--- config.mk ---
export PLATFORM = ihp-sg13g2
export DESIGN_NAME = load_buffer
export DESIGN_NICKNAME = d
export VERILOG_FILES = /design/src/rtl/load_buffer_pkg.sv /design/src/rtl/load_buffer.sv
export SDC_FILE = /design/constraint.sdc
export NUM_CORES = 1
export LEC_CHECK = 0
export BUFFER_PORTS_ARGS = -buffer_cell sg13g2_buf_2
export CAP_MARGIN = 30
export CORE_UTILIZATION = 30
export CTS_CLUSTER_DIAMETER = 100
export DETAILED_ROUTE_END_ITERATION = 8
export GPL_TIMING_DRIVEN = 0
export PLACE_DENSITY_LB_ADDON = 0.1
export REMOVE_ABC_BUFFERS = 1
export SLEW_MARGIN = 20
export SYNTH_ARGS = -nofsm -noshare
export SYNTH_HDL_FRONTEND = slang
export SYNTH_SLANG_ARGS = --single-unit
export TNS_END_PERCENT = 20
--- constraint.sdc ---
create_clock -name clk -period 1.5 [get_ports clk]
set_input_delay 0.15 -clock clk [delete_from_list [all_inputs] [get_ports clk]]
set_output_delay 0.15 -clock clk [all_outputs]
set_load 0.02 [all_outputs]
--- src/rtl/load_buffer_pkg.sv ---
// Shared load-buffer types: entry record, controller states, sizing.
// Imported by the load buffer and by anything that talks to it.
`ifndef LOAD_BUFFER_LENGTH
`define LOAD_BUFFER_LENGTH 8
`endif

package load_buffer_pkg;

  localparam int LOAD_BUFFER_LENGTH = `LOAD_BUFFER_LENGTH;
  localparam int ROB_LENGTH = 16;
  localparam int ROB_ADDR_W = $clog2(ROB_LENGTH);

  // addr lives in a parallel array so DATA_W can stay a module parameter
  typedef struct packed {
    logic                  valid;
    logic                  addr_ready;
    logic [ROB_ADDR_W-1:0] rob_addr;
  } load_entry_t;

  typedef enum logic [2:0] {
    LC_IDLE,
    LC_WAIT_ADDR,
    LC_BLOCKED,
    LC_REQ,
    LC_WAIT_RESP,
    LC_WB
  } lc_state_e;

endpackage

--- src/rtl/load_buffer.sv ---
// In-order load buffer: allocates at dispatch, waits for address and
// older stores, issues one memory read at a time, writes back to ROB.
module load_buffer
  import load_buffer_pkg::*;
#(
  parameter int LENGTH = LOAD_BUFFER_LENGTH,
  parameter int DATA_W = 16,
  localparam int IDX_W = $clog2(LENGTH),
  localparam int CNT_W = IDX_W + 1
) (
  input  logic                  clk,
  input  logic                  rst,
  input  logic                  push,
  input  logic [ROB_ADDR_W-1:0] push_rob_addr,
  output logic                  full,
  output logic [IDX_W-1:0]      push_idx,
  input  logic                  addr_valid,
  input  logic [IDX_W-1:0]      addr_idx,
  input  logic [DATA_W-1:0]     addr,
  output logic [ROB_ADDR_W-1:0] query_rob_addr,
  input  logic                  older_store_block,
  output logic                  mem_req_valid,
  input  logic                  mem_req_ready,
  output logic [DATA_W-1:0]     mem_req_addr,
  input  logic                  mem_resp_valid,
  input  logic [DATA_W-1:0]     mem_resp_data,
  output logic                  wb_valid,
  output logic [ROB_ADDR_W-1:0] wb_rob_addr,
  output logic [DATA_W-1:0]     wb_data,
  input  logic                  flush
);

  lc_state_e   state_q, state_d;
  logic [IDX_W-1:0] head_q, head_d;
  logic [IDX_W-1:0] tail_q, tail_d;
  logic [CNT_W-1:0] count_q, count_d;
  logic        drop_q, drop_d;
  logic [DATA_W-1:0] data_q, data_d;
  load_entry_t ent_q [LENGTH];
  load_entry_t ent_d [LENGTH];
  logic [DATA_W-1:0] addr_q [LENGTH];
  logic [DATA_W-1:0] addr_d [LENGTH];

  load_entry_t head_ent;
  logic        push_ok;
  logic        wb_fire;
  logic        head_addr_hit;

  assign head_ent = ent_q[head_q];
  assign full     = (count_q == CNT_W'(LENGTH));
  assign push_idx = tail_q;
  assign push_ok  = push && !full;
  assign wb_fire  = (state_q == LC_WB);

  // address arriving for the head this cycle skips a WAIT_ADDR cycle
  assign head_addr_hit = addr_valid && head_ent.valid
                      && (addr_idx == head_q);

  assign query_rob_addr = head_ent.valid ? head_ent.rob_addr : '0;
  assign mem_req_valid  = (state_q == LC_REQ);
  assign mem_req_addr   = addr_q[head_q];
  assign wb_valid       = wb_fire;
  assign wb_rob_addr    = head_ent.rob_addr;
  assign wb_data        = data_q;

  always_comb begin
    state_d = state_q;
    head_d  = head_q;
    tail_d  = tail_q;
    count_d = count_q;
    drop_d  = drop_q;
    data_d  = data_q;
    ent_d   = ent_q;
    addr_d  = addr_q;

    unique case (state_q)
      LC_IDLE: begin
        if (!drop_q && count_q != '0) state_d = LC_WAIT_ADDR;
      end
      LC_WAIT_ADDR: begin
        if (head_ent.addr_ready || head_addr_hit) state_d = LC_BLOCKED;
      end
      LC_BLOCKED: begin
        if (!older_store_block) state_d = LC_REQ;
      end
      LC_REQ: begin
        if (mem_req_ready) state_d = LC_WAIT_RESP;
      end
      LC_WAIT_RESP: begin
        if (mem_resp_valid) begin
          state_d = LC_WB;
          data_d  = mem_resp_data;
        end
      end
      LC_WB: begin
        state_d = LC_IDLE;
      end
      default: state_d = LC_IDLE;
    endcase

    if (drop_q && mem_resp_valid) drop_d = 1'b0;

    if (addr_valid && ent_q[addr_idx].valid) begin
      ent_d[addr_idx].addr_ready = 1'b1;
      addr_d[addr_idx] = addr;
    end

    if (wb_fire) begin
      ent_d[head_q] = '0;
      head_d = head_q + IDX_W'(1);
    end

    if (push_ok) begin
      ent_d[tail_q].valid      = 1'b1;
      ent_d[tail_q].addr_ready = 1'b0;
      ent_d[tail_q].rob_addr   = push_rob_addr;
      tail_d = tail_q + IDX_W'(1);
    end

    count_d = count_q + CNT_W'(push_ok) - CNT_W'(wb_fire);

    if (flush) begin
      for (int i = 0; i < LENGTH; i++) ent_d[i] = '0;
      head_d  = '0;
      tail_d  = '0;
      count_d = '0;
      state_d = LC_IDLE;
      // a read still in flight must be swallowed when it returns
      drop_d  = (drop_q
              || (state_q == LC_WAIT_RESP)
              || (state_q == LC_REQ && mem_req_ready))
              && !mem_resp_valid;
    end
  end

  always_ff @(posedge clk) begin
    if (rst) begin
      state_q <= LC_IDLE;
      head_q  <= '0;
      tail_q  <= '0;
      count_q <= '0;
      drop_q  <= 1'b0;
      for (int i = 0; i < LENGTH; i++) ent_q[i] <= '0;
    end else begin
      state_q <= state_d;
      head_q  <= head_d;
      tail_q  <= tail_d;
      count_q <= count_d;
      drop_q  <= drop_d;
      ent_q   <= ent_d;
    end
  end

  always_ff @(posedge clk) begin
    data_q <= data_d;
    addr_q <= addr_d;
  end

endmodule

Word-level counts from Yosys, hierarchy flattened --
Cells that the tools add are included.
Word-level totals: output and inout port bits 46, word-level logic and storage cells 126, bits in registers 206, input port bits 47
Cells by class: reduce and logical (&&, ||, !) cells 23, equal/unequal tests 12, add/subtract/negate cells 4, bitwise gates (word level) 5, mux-type cells 38, magnitude comparators 6
Operators with widths (number):
- $bwmux W48 | 4
- $mux W48 | 3
- $bwmux W128 | 1
- $demux W6 S3 | 5
- $and A48 B48 Y48 | 1
- $bmux W16 S3 | 1
- $demux W16 S3 | 1
- $mux W16 | 3
- $not A48 Y48 | 1
- $bmux W6 S3 | 2
- $mux W6 | 6
- $mux W3 | 5
- $pmux W3 S5 | 1
- $ge A4 B4 Y1 const B | 3
- $lt A4 B1 Y1 const B | 3
- $not A3 Y4 | 3
- $logic_and A1 B1 Y1 | 11
- $mux W5 | 2
- $mux W4 | 2
- $ne A2 B2 Y1 const B | 4
- $add A3 B1 Y3 const B | 2
- $eq A3 B2 Y1 const B | 2
- $eq A3 B3 Y1 const B | 2
- $reduce_and A5 Y1 | 1
- 14 further kinds | 19

Depth between registers and ports, before layout --
Gate-level depths: netlist of the first run.
word-level depth 13, gate-level depth with buffers 10, mapped depth without buffers 7

Worst setup path after synthesis of the first run --
No wires, ideal clock.
path type register -> output, start point register head_q[0], end point output port query_rob_addr[0], data arrival time 1.129 ns, cell stages (with the launch flop) 6, path slack 0.221 ns, path buffers 2, path through dfrbpq_1 buf_4 buf_1 mux4_1 mux2_1 and2_1
Between the ends: word-level cells in the longest chain between the ends 5
RTL lines:
- start, declared | line load_buffer.sv:34 | logic [IDX_W-1:0] head_q, head_d;
- start signal, assigned | line load_buffer.sv:139 | head_q <= '0;
- start signal, assigned | line load_buffer.sv:146 | head_q <= head_d;
- $not A3 Y4 (not written as such) | line load_buffer.sv:49 | assign head_ent = ent_q[head_q];
- $bmux W6 S3 | line load_buffer.sv:49
- $mux W6 (not written as such) (2 in series) | line load_buffer.sv:49
- net wb_rob_addr[0] | line load_buffer.sv:28 | output logic [ROB_ADDR_W-1:0] wb_rob_addr,
- $mux W4 | line load_buffer.sv:59 | assign query_rob_addr = head_ent.valid ? head_ent.rob_addr : '0;
- end, declared | line load_buffer.sv:20 | output logic [ROB_ADDR_W-1:0] query_rob_addr,
The timed path passes the listed nets, and every way through them passes these cells. The select of a mux whose other input is x is not followed.

Worst setup path after layout of the first run --
start point register head_q[0], end point output port mem_req_addr[2]
Between the ends: word-level cells in the longest chain between the ends 4
RTL lines:
- $not A3 Y4 (not written as such) | line load_buffer.sv:61 | assign mem_req_addr = addr_q[head_q];
- $bmux W16 S3 | line load_buffer.sv:61
- $mux W16 (not written as such) (2 in series) | line load_buffer.sv:61
- end, declared | line load_buffer.sv:24 | output logic [DATA_W-1:0] mem_req_addr,
Every way passes these cells. The select of a mux whose other input is x is not followed.

==> results by stage, run 1 <==
Placed design:
- Summed over all nets, the half-perimeter wirelength after detailed placement is around 28000 um.
- The number of port buffers is 92.
- The worst-case setup slack after placement is -1.17 ns.
- The post-placement cell area is 20100 um^2.
- The congestion estimate from routability-driven global placement came to ~0.47.

Cells and area:
- The top cell types in the final layout, fill and taps aside, are tiehi, dfrbpq_1, mux2_1, buf_2, buf_1.
- The number of nets in the final layout is 1246.
- The most frequent standard cell in the layout excluding fill and tap cells is tiehi.
- At the end of the flow the core is filled with cells to 0.385.
- The final standard cell area without fillers is 22800 um^2.
- The number of antenna diodes in the final layout is 0.
- In the final layout, the share of cells above drive strength 1 is 0.173.
- The area growth from synthesis to final layout is 26.2%.
- The filler cells instantiated in the layout total 3660.

Global routing:
- The number of global-route vias before repair came to 7546.
- In the global route stage, overall resource usage came out at 0.0653.
- For this run the aggregate overflow at the end of global routing stands at 0.
- The number of antenna violations at the first check in global routing is 0.
- The first global-routing pass estimated 57500 um of wire.
- The maximum number of pins on one net before global-route repair is 9.

Floorplanning:
- The tap cell count is 0.
- The floorplan step set the die width to 281 um.
- The floorplan step set the die height to 281 um.
- The initial cell density of the core is 0.305.
- The number of rows created at floorplan is 64.
- In this run the standard cell core region covers 59300 um^2.
- The die covers about 80000 um^2.
- In this run the count of I/O pins placed on the die edge is 93.

Power:
- For this design the static power due to leakage is between 2 and 2.5 uW.
- For this design the ratio of total power to cell area is around 590 nW/um^2.
- IR analysis of the VDD net gives a maximum drop of 5.91 mV.

Route:
- The wire length on Metal3 is 18600 um.
- The number of design rule violations left after detail routing is 0.
- The violation count after the first detailed-route iteration is 182.
- The average routed wire per standard cell is about 33 um.
- The sum of routed wire length over all layers is 39400 um.
- Summing over every cut layer, the via total after detailed routing is 6880.
- The number of search-and-repair iterations in the first detailed-routing pass is 4.
- The routed design uses about 110 um of Metal4 wire.
- In this run the remaining antenna-violating nets after routing total 0.
- The post-route Metal2 wirelength is 20700 um.
- In the routed layout, each cell is associated on average with a via count of 5.73.

Yosys:
- The share of the Yosys chip area taken by registers is 0.558.
- After synthesis the cells add up to 18100 um^2.
- Counting every instance in the synthesized netlist gives 844.
- The synthesized area divided by synthesized cell count is 21.4 um^2.
- Of all cell types, the one taking the most synthesized area is dfrbpq_1.
- The share of the synthesized area in the top cell type is 0.558.
- Yosys attributes the largest share of cell area to dfrbpq_1, mux2_1, mux4_1.
- The number of warning messages in the yosys log is 1.
- Counting flops and latches in the post-synthesis netlist gives 206.
- Counting distinct cell types in the post-synthesis netlist gives 39.

CTS:
- The post-CTS clock slew at the launch and capture registers of the worst setup and hold paths is 0.03 ns.
- The clock drives roughly 210 sinks.
- Counting the buffers created by CTS gives 31.
- In this run the number of H-tree levels came out at 2.
- TritonCTS built the clock tree.
- The maximum clock insertion buffer count is 3.
- Clock tree synthesis selected as its root buffer the cell buf_8.
- The insertion delay to the later sink of the worst-skew pair is 0.31 ns.

STA:
- The final total negative setup slack is -0.565 ns.
- The setup-violating endpoint count in the final report is 16.
- The max-slew headroom at the worst pin is 0.859.
- Setup repair after global routing could not meet its margin everywhere.
- The max-slew violation count is 0.
- The highest attainable clock frequency is 638 MHz.
- Subtracting the final worst setup slack from the clock period gives 1.57 ns.
- The final hold violation count is 0.
- The max-fanout violation count is 0.
- The portion of the clock cycle consumed by the worst path in the final layout is 1.04.
- The least setup slack across all paths after layout is -0.0668 ns.
- The worst clock skew on the final layout is 0.00676 ns.
- Hold timing on the final database bottoms out at a slack of 0.0346 ns.
- For the pin with the worst max-slew slack, the measured transition is 0.352 ns.

Setup path:
- The worst setup path is launched from a flop.
- The startpoint identified for the worst register-to-register timing path is head_q[0].
- For the worst setup path, the data arrival time is 1.42 ns.
- The critical path required time is around 1.4 ns.
- For flop-to-flop paths, the worst setup slack is -0.02 ns.
- The worst setup path is of the reg2out kind.
- Counting cells, the worst reg-to-reg path comes to 10.
- The reg-to-reg endpoint is state_q[0].
- The worst-path maximum fanout is 8.
- The element type at the critical path end is an output port.

Job:
- The number of maximum-capacitance constraint violations is 0.

Hold path:
- The path with the worst hold slack has its endpoint at drop_q.
- Counting instances, the worst hold path has a depth of 3.
- The worst hold path belongs to the class in2reg.
- The worst hold path begins at rst.

Status:
- The run finished, with violations left.
- The final reports fail on negative setup slack.
==> synthesized netlist by cell type (all sizes together) <==
master	count
buf	91
tiehi	1
nand3b	3
dfrbpq	206
nand4	7
and2	12
mux2	181
inv	12
xnor2	6
a221oi	16
nand2	50
o21ai	31
nor3	10
or4	1
or3	1
nor4	1
a21oi	49
xor2	6
and3	9
nand3	41
nor2b	10
nor2	31
nand2b	4
or2	6
a22oi	28
a21o	16
and4	1
mux4	14
==> worst max path at each step <==
stage | start | to
after floorplan | head_q[0] | mem_req_addr[0]
after global placement | head_q[0] | mem_req_addr[0]
after detailed placement | head_q[0] | mem_req_addr[0]
after CTS | head_q[0] | mem_req_addr[2]
after global routing | head_q[0] | mem_req_addr[2]
final | head_q[0] | mem_req_addr[2]
==> cell type report <==
type	count	area [um^2]	area share
Multi-Input combinational cell	534	7150	0.313
Tie cell	206	1500	0.0655
Clock inverter	2	10.9	0.000477
Inverter	12	85.3	0.00373
Sequential cell	206	10100	0.442
Timing Repair Buffer	208	2610	0.114
Clock buffer	33	1390	0.0608
==> flip-flops by register name, summed over array words and instances (netlist names) <==
name / flops
count_q: 4
push_idx: 3
wb_data: 16
ent_q: 48
addr_q: 128
head_q: 3
state_q: 3
drop_q: 1
==> what timing repair did <==
action,in CTS,in global routing
gates resized for setup,94,37
hold buffers,0,11
setup buffers,14,16
endpoints found under the setup margin,101,97
endpoints found under the hold margin,0,11
pin swaps,19,28
==> metrics by stage <==
stage               power, uW  cells
floorplan                8470    958
global placement         8850   1050
detailed placement       8860   1125
CTS                     13500   1174
global route            13800   1201
finish                  13400   1201
==> power breakdown <==
| part | internal [uW] | total [uW] | switching, uW |
|---|---|---|---|
| logic | 407 | 884 | 477 |
| registers | 7830 | 7920 | 91.8 |
| clock network | 2940 | 4610 | 1670 |
==> critical path: stages, from the launching register on <==
cell and delay, ns:
dfrbpq_2 0.20, buf_8 0.08, buf_2 0.16, mux2_1 0.20, a221oi_1 0.12, a21o_1 0.11
o21ai_1 0.10, buf_2 0.14
==> logic make-up after synthesis <==
kind of cell	count (synthesis)	share of synthesized area
flops	206	0.558
mux	195	0.211
simple gates	187	0.0910
compound gates	140	0.0809
buf+inv	103	0.0494
xor+xnor	12	0.00962
other cells	1	0.000401
==> layer usage <==
layer	vias to the layer above	GRT usage	part of all wire
Metal5	-	0	0
Metal4	0	0.000219	0.0029
Metal3	17	0.114	0.47
Metal2	3165	0.150	0.53
Metal1	3698	-	-
Power figures use the tool's default switching activity.
==> run 2: changes to the inputs <==
--- a/config.mk
+++ b/config.mk
@@ -5,11 +5,11 @@
 export SDC_FILE = /design/constraint.sdc
 export NUM_CORES = 1
 export LEC_CHECK = 0
-export BUFFER_PORTS_ARGS = -buffer_cell sg13g2_buf_2
 export CAP_MARGIN = 30
 export CORE_UTILIZATION = 30
 export CTS_CLUSTER_DIAMETER = 100
 export DETAILED_ROUTE_END_ITERATION = 8
+export DONT_BUFFER_PORTS = 1
 export GPL_TIMING_DRIVEN = 0
 export PLACE_DENSITY_LB_ADDON = 0.1
 export REMOVE_ABC_BUFFERS = 1
==> results by stage, run 2 (same netlist as run 1, synthesis figures left out) <==
Status:
- The flow ran to the end, but the final reports show violations.
- The checks that failed: negative setup slack.

STA:
- The post-layout minimum cycle time was 1.53 ns (-0.0360 ns).
- The portion of the clock cycle consumed by the worst path in the final layout is 1.02 (-0.0240).
- Setup repair after global routing could not meet its margin everywhere.
- The final hold violation count is 0 (unchanged).
- The max-slew headroom at the worst pin is 0.838 (-0.0217).
- The worst clock skew on the final layout came to 0.00455 ns (-0.00221 ns).
- The max-fanout violation count was 0 (unchanged).
- The least setup slack across all paths after layout was -0.0308 ns (+0.0360 ns).
- The highest attainable clock frequency is 653 MHz (+2.3%).
- The max-slew violation count is 0 (unchanged).
- The slew at the pin closest to its max-slew limit is 0.407 ns (+0.0544 ns).
- The setup-violating endpoint count in the final report is 4 (-12).

Hold path:
- The type of the most critical hold path is in2reg.
- The startpoint identified for the worst hold timing path is push.
- The terminating pin of the worst hold path is count_q[2].
- The number of cells on the worst hold path is 4 (+1).

Setup path:
- The worst setup path is captured at an output port.
- STA classifies the critical path startpoint as a flop.
- The type of the worst setup path is reg2out.
- The worst-path maximum fanout is 8 (unchanged).
- The reg-to-reg critical path startpoint is head_q[0].
- Traced cell by cell, the critical path runs through buf_8 -> buf_16 -> buf_16 -> nor2_2 -> buf_8 -> buf_1 -> a221oi_1 -> a21o_1 -> o21ai_1.
- The critical path required time is 1.35 ns (about the same).
- The critical path's slowest cell is dfrbpq_2.
- The largest stage delay on the critical path is 0.20 ns (about the same).
- The flop-to-flop setup slack was 0.05 ns (+0.07 ns).
- The reg-to-reg endpoint is state_q[0].
- The number of cell instances on the worst register-to-register path was 8 (-2).
- The critical path arrival was 1.38 ns (-0.04 ns).

Global routing:
- The maximum number of pins on one net before global-route repair is 10 (+1).
- The number of antenna violations at the first check in global routing is 0 (unchanged).
- The overall global routing resource usage is 0.0655 (+0.000232).
- The total congestion overflow is 0 (unchanged).
- The number of global-route vias before repair was 7334 (-2.8%).
- The wire length of the first global-routing pass is 57500 um (about the same).

Power:
- The total power divided by cell area is 594 nW/um^2 (+1.1%).
- The leakage power is 2.46 uW (+1.5%).
- The maximum ir drop on the vdd rail is 6.45 mV (+9.2%).

Job:
- The number of maximum-capacitance constraint violations came to 0 (unchanged).

Cells and area:
- The filler cell count in the final layout is 3616 (-1.2%).
- The top register by number of flip-flops is addr_q.
- The flip-flop count of the largest register after layout is 128 (unchanged).
- The top cell types in the final layout, fill and taps aside, are tiehi, dfrbpq_1, mux2_1, a21oi_1, buf_1.
- The final standard cell area without fillers is 22400 um^2 (-2.1%).
- The share of the core filled with cells came to 0.377 (-0.00820).
- The number of nets in the final layout came to 1172 (-5.9%).
- The fraction of final layout cells with drive strength greater than 1 is 0.104 (-0.0693).
- The area growth from synthesis to final layout is 23.5%.
- The antenna diode count came to 0 (unchanged).
- The most frequent standard cell in the layout excluding fill and tap cells is tiehi.

CTS:
- The buffer type at the clock tree root is buf_8.
- TritonCTS built the clock tree.
- The CTS H-tree depth is 2 (unchanged).
- The insertion delay to the later sink of the worst-skew pair was 0.30 ns (about the same).
- The maximum clock insertion buffer count was 3 (unchanged).
- The number of sinks handled by clock tree synthesis is 206 (unchanged).
- The post-CTS clock slew at the launch and capture registers of the worst setup and hold paths came to 0.03 ns (about the same).
- The clock buffer count from CTS is 31 (unchanged).

Route:
- The violation count after the first detailed-route iteration came to 249 (+37%).
- The number of design rule violations left after detail routing is 0 (unchanged).
- The average routed wire per standard cell is 34.9 um (+6.3%).
- The sum of routed wire length over all layers came to 39300 um (-0.37%).
- The total number of vias is 6708 (-2.5%).
- The average vias per placed instance came to 5.96 (+4.0%).
- The remaining number of nets flagged by the antenna check after routing is 0 (unchanged).
- The wire length on Metal3 came to 18500 um (-0.46%).
- The post-route Metal2 wirelength is 20700 um (about the same).
- The Metal4 wire length came to 59 um (-48%).
- The number of search-and-repair iterations in the first detailed-routing pass is 4 (unchanged).

Floorplanning:
- The y dimension of the die is 281 um (unchanged).
- The initial cell density of the core is 0.305 (unchanged).
- The tap cell count is 0 (unchanged).
- The die area is 78800 um^2 (unchanged).
- The chip width was 281 um (unchanged).
- The number of I/O pins was 93 (unchanged).
- The number of rows created at floorplan is 64 (unchanged).
- The core outline area was 59300 um^2 (unchanged).

Placed design:
- The number of port buffers is 0 (-100%).
- The post-placement cell area is 19300 um^2 (-4.3%).
- The weighted congestion at the end of routability-driven global placement was 0.472 (+0.68%).
- The half-perimeter wire length after placement is 28500 um (+0.23%).
run 2: layer usage:
layer / global-route usage / vias to the layer above / part of all wire
Metal1: - / 3557 / -
Metal2: 0.152 / 3126 / 0.53
Metal3: 0.113 / 25 / 0.47
Metal4: 0 / 0 / 0.0015
Metal5: 0 / - / 0
run 2: repair_timing:
action                                  CTS  global route
endpoints found under the setup margin   85            55
resized for setup                       127             9
hold endpoints to repair                178             0
pin swaps                                25             7
hold buffers                             40             0
setup buffers                            22             1
run 2: how the worst max path moves through the flow:
stage              start          endpoint  slack, ns  cells after the start
4_1_cts        head_q[0]   mem_req_addr[2]      -0.07                      7
2_1_floorplan  head_q[0]   mem_req_addr[0]      -0.70                      4
5_1_grt        head_q[0]  mem_req_addr[15]      -0.14                      7
3_3_place_gp   head_q[0]   mem_req_addr[0]      -2.46                      4
3_5_place_dp   head_q[0]          ent_q[7]      -1.04                      9
6_report       head_q[2]  mem_req_addr[13]      -0.03                      9
run 2: cell type report:
type                            instances  area [um^2]  area share
Clock buffer                           33         1390      0.0621
Clock inverter                          1         7.26    0.000325
Inverter                               12         85.3     0.00381
Multi-Input combinational cell        534         7160       0.320
Sequential cell                       206        10100       0.452
Tie cell                              206         1500      0.0669
Timing Repair Buffer                  134         2120      0.0947
run 2: per-stage QoR:
| step | hold WS [ns] | std cells | total power (uW) | setup slack (ns) | TNS [ns] |
|---|---|---|---|---|---|
| after floorplan | 0.246 | 958 | 8470 | -0.702 | -31.03 |
| after global placement | 0.260 | 958 | 8600 | -2.46 | -163.86 |
| after detailed placement | 0.267 | 1030 | 8610 | -1.04 | -36.27 |
| after CTS | 0.0482 | 1125 | 13400 | -0.0680 | -0.669 |
| after global routing | 0.0469 | 1126 | 13700 | -0.141 | -1.92 |
| final | 0.0790 | 1126 | 13300 | -0.0308 | -0.0460 |
run 2: report_power, final:
group | internal, uW | switching (uW)
sequential | 7830 | 233
clock | 2940 | 1680
combinational | 288 | 294
total | 11100 | 2210
run 2: worst max-delay path: cells and delay by family (launching register included):
family | cells | cell delay [ns]
AOI/OAI and AO/OA | 3 | 0.31
and+or+nand+nor | 1 | 0.10
DFF | 1 | 0.20
buffers and inverters | 5 | 0.46
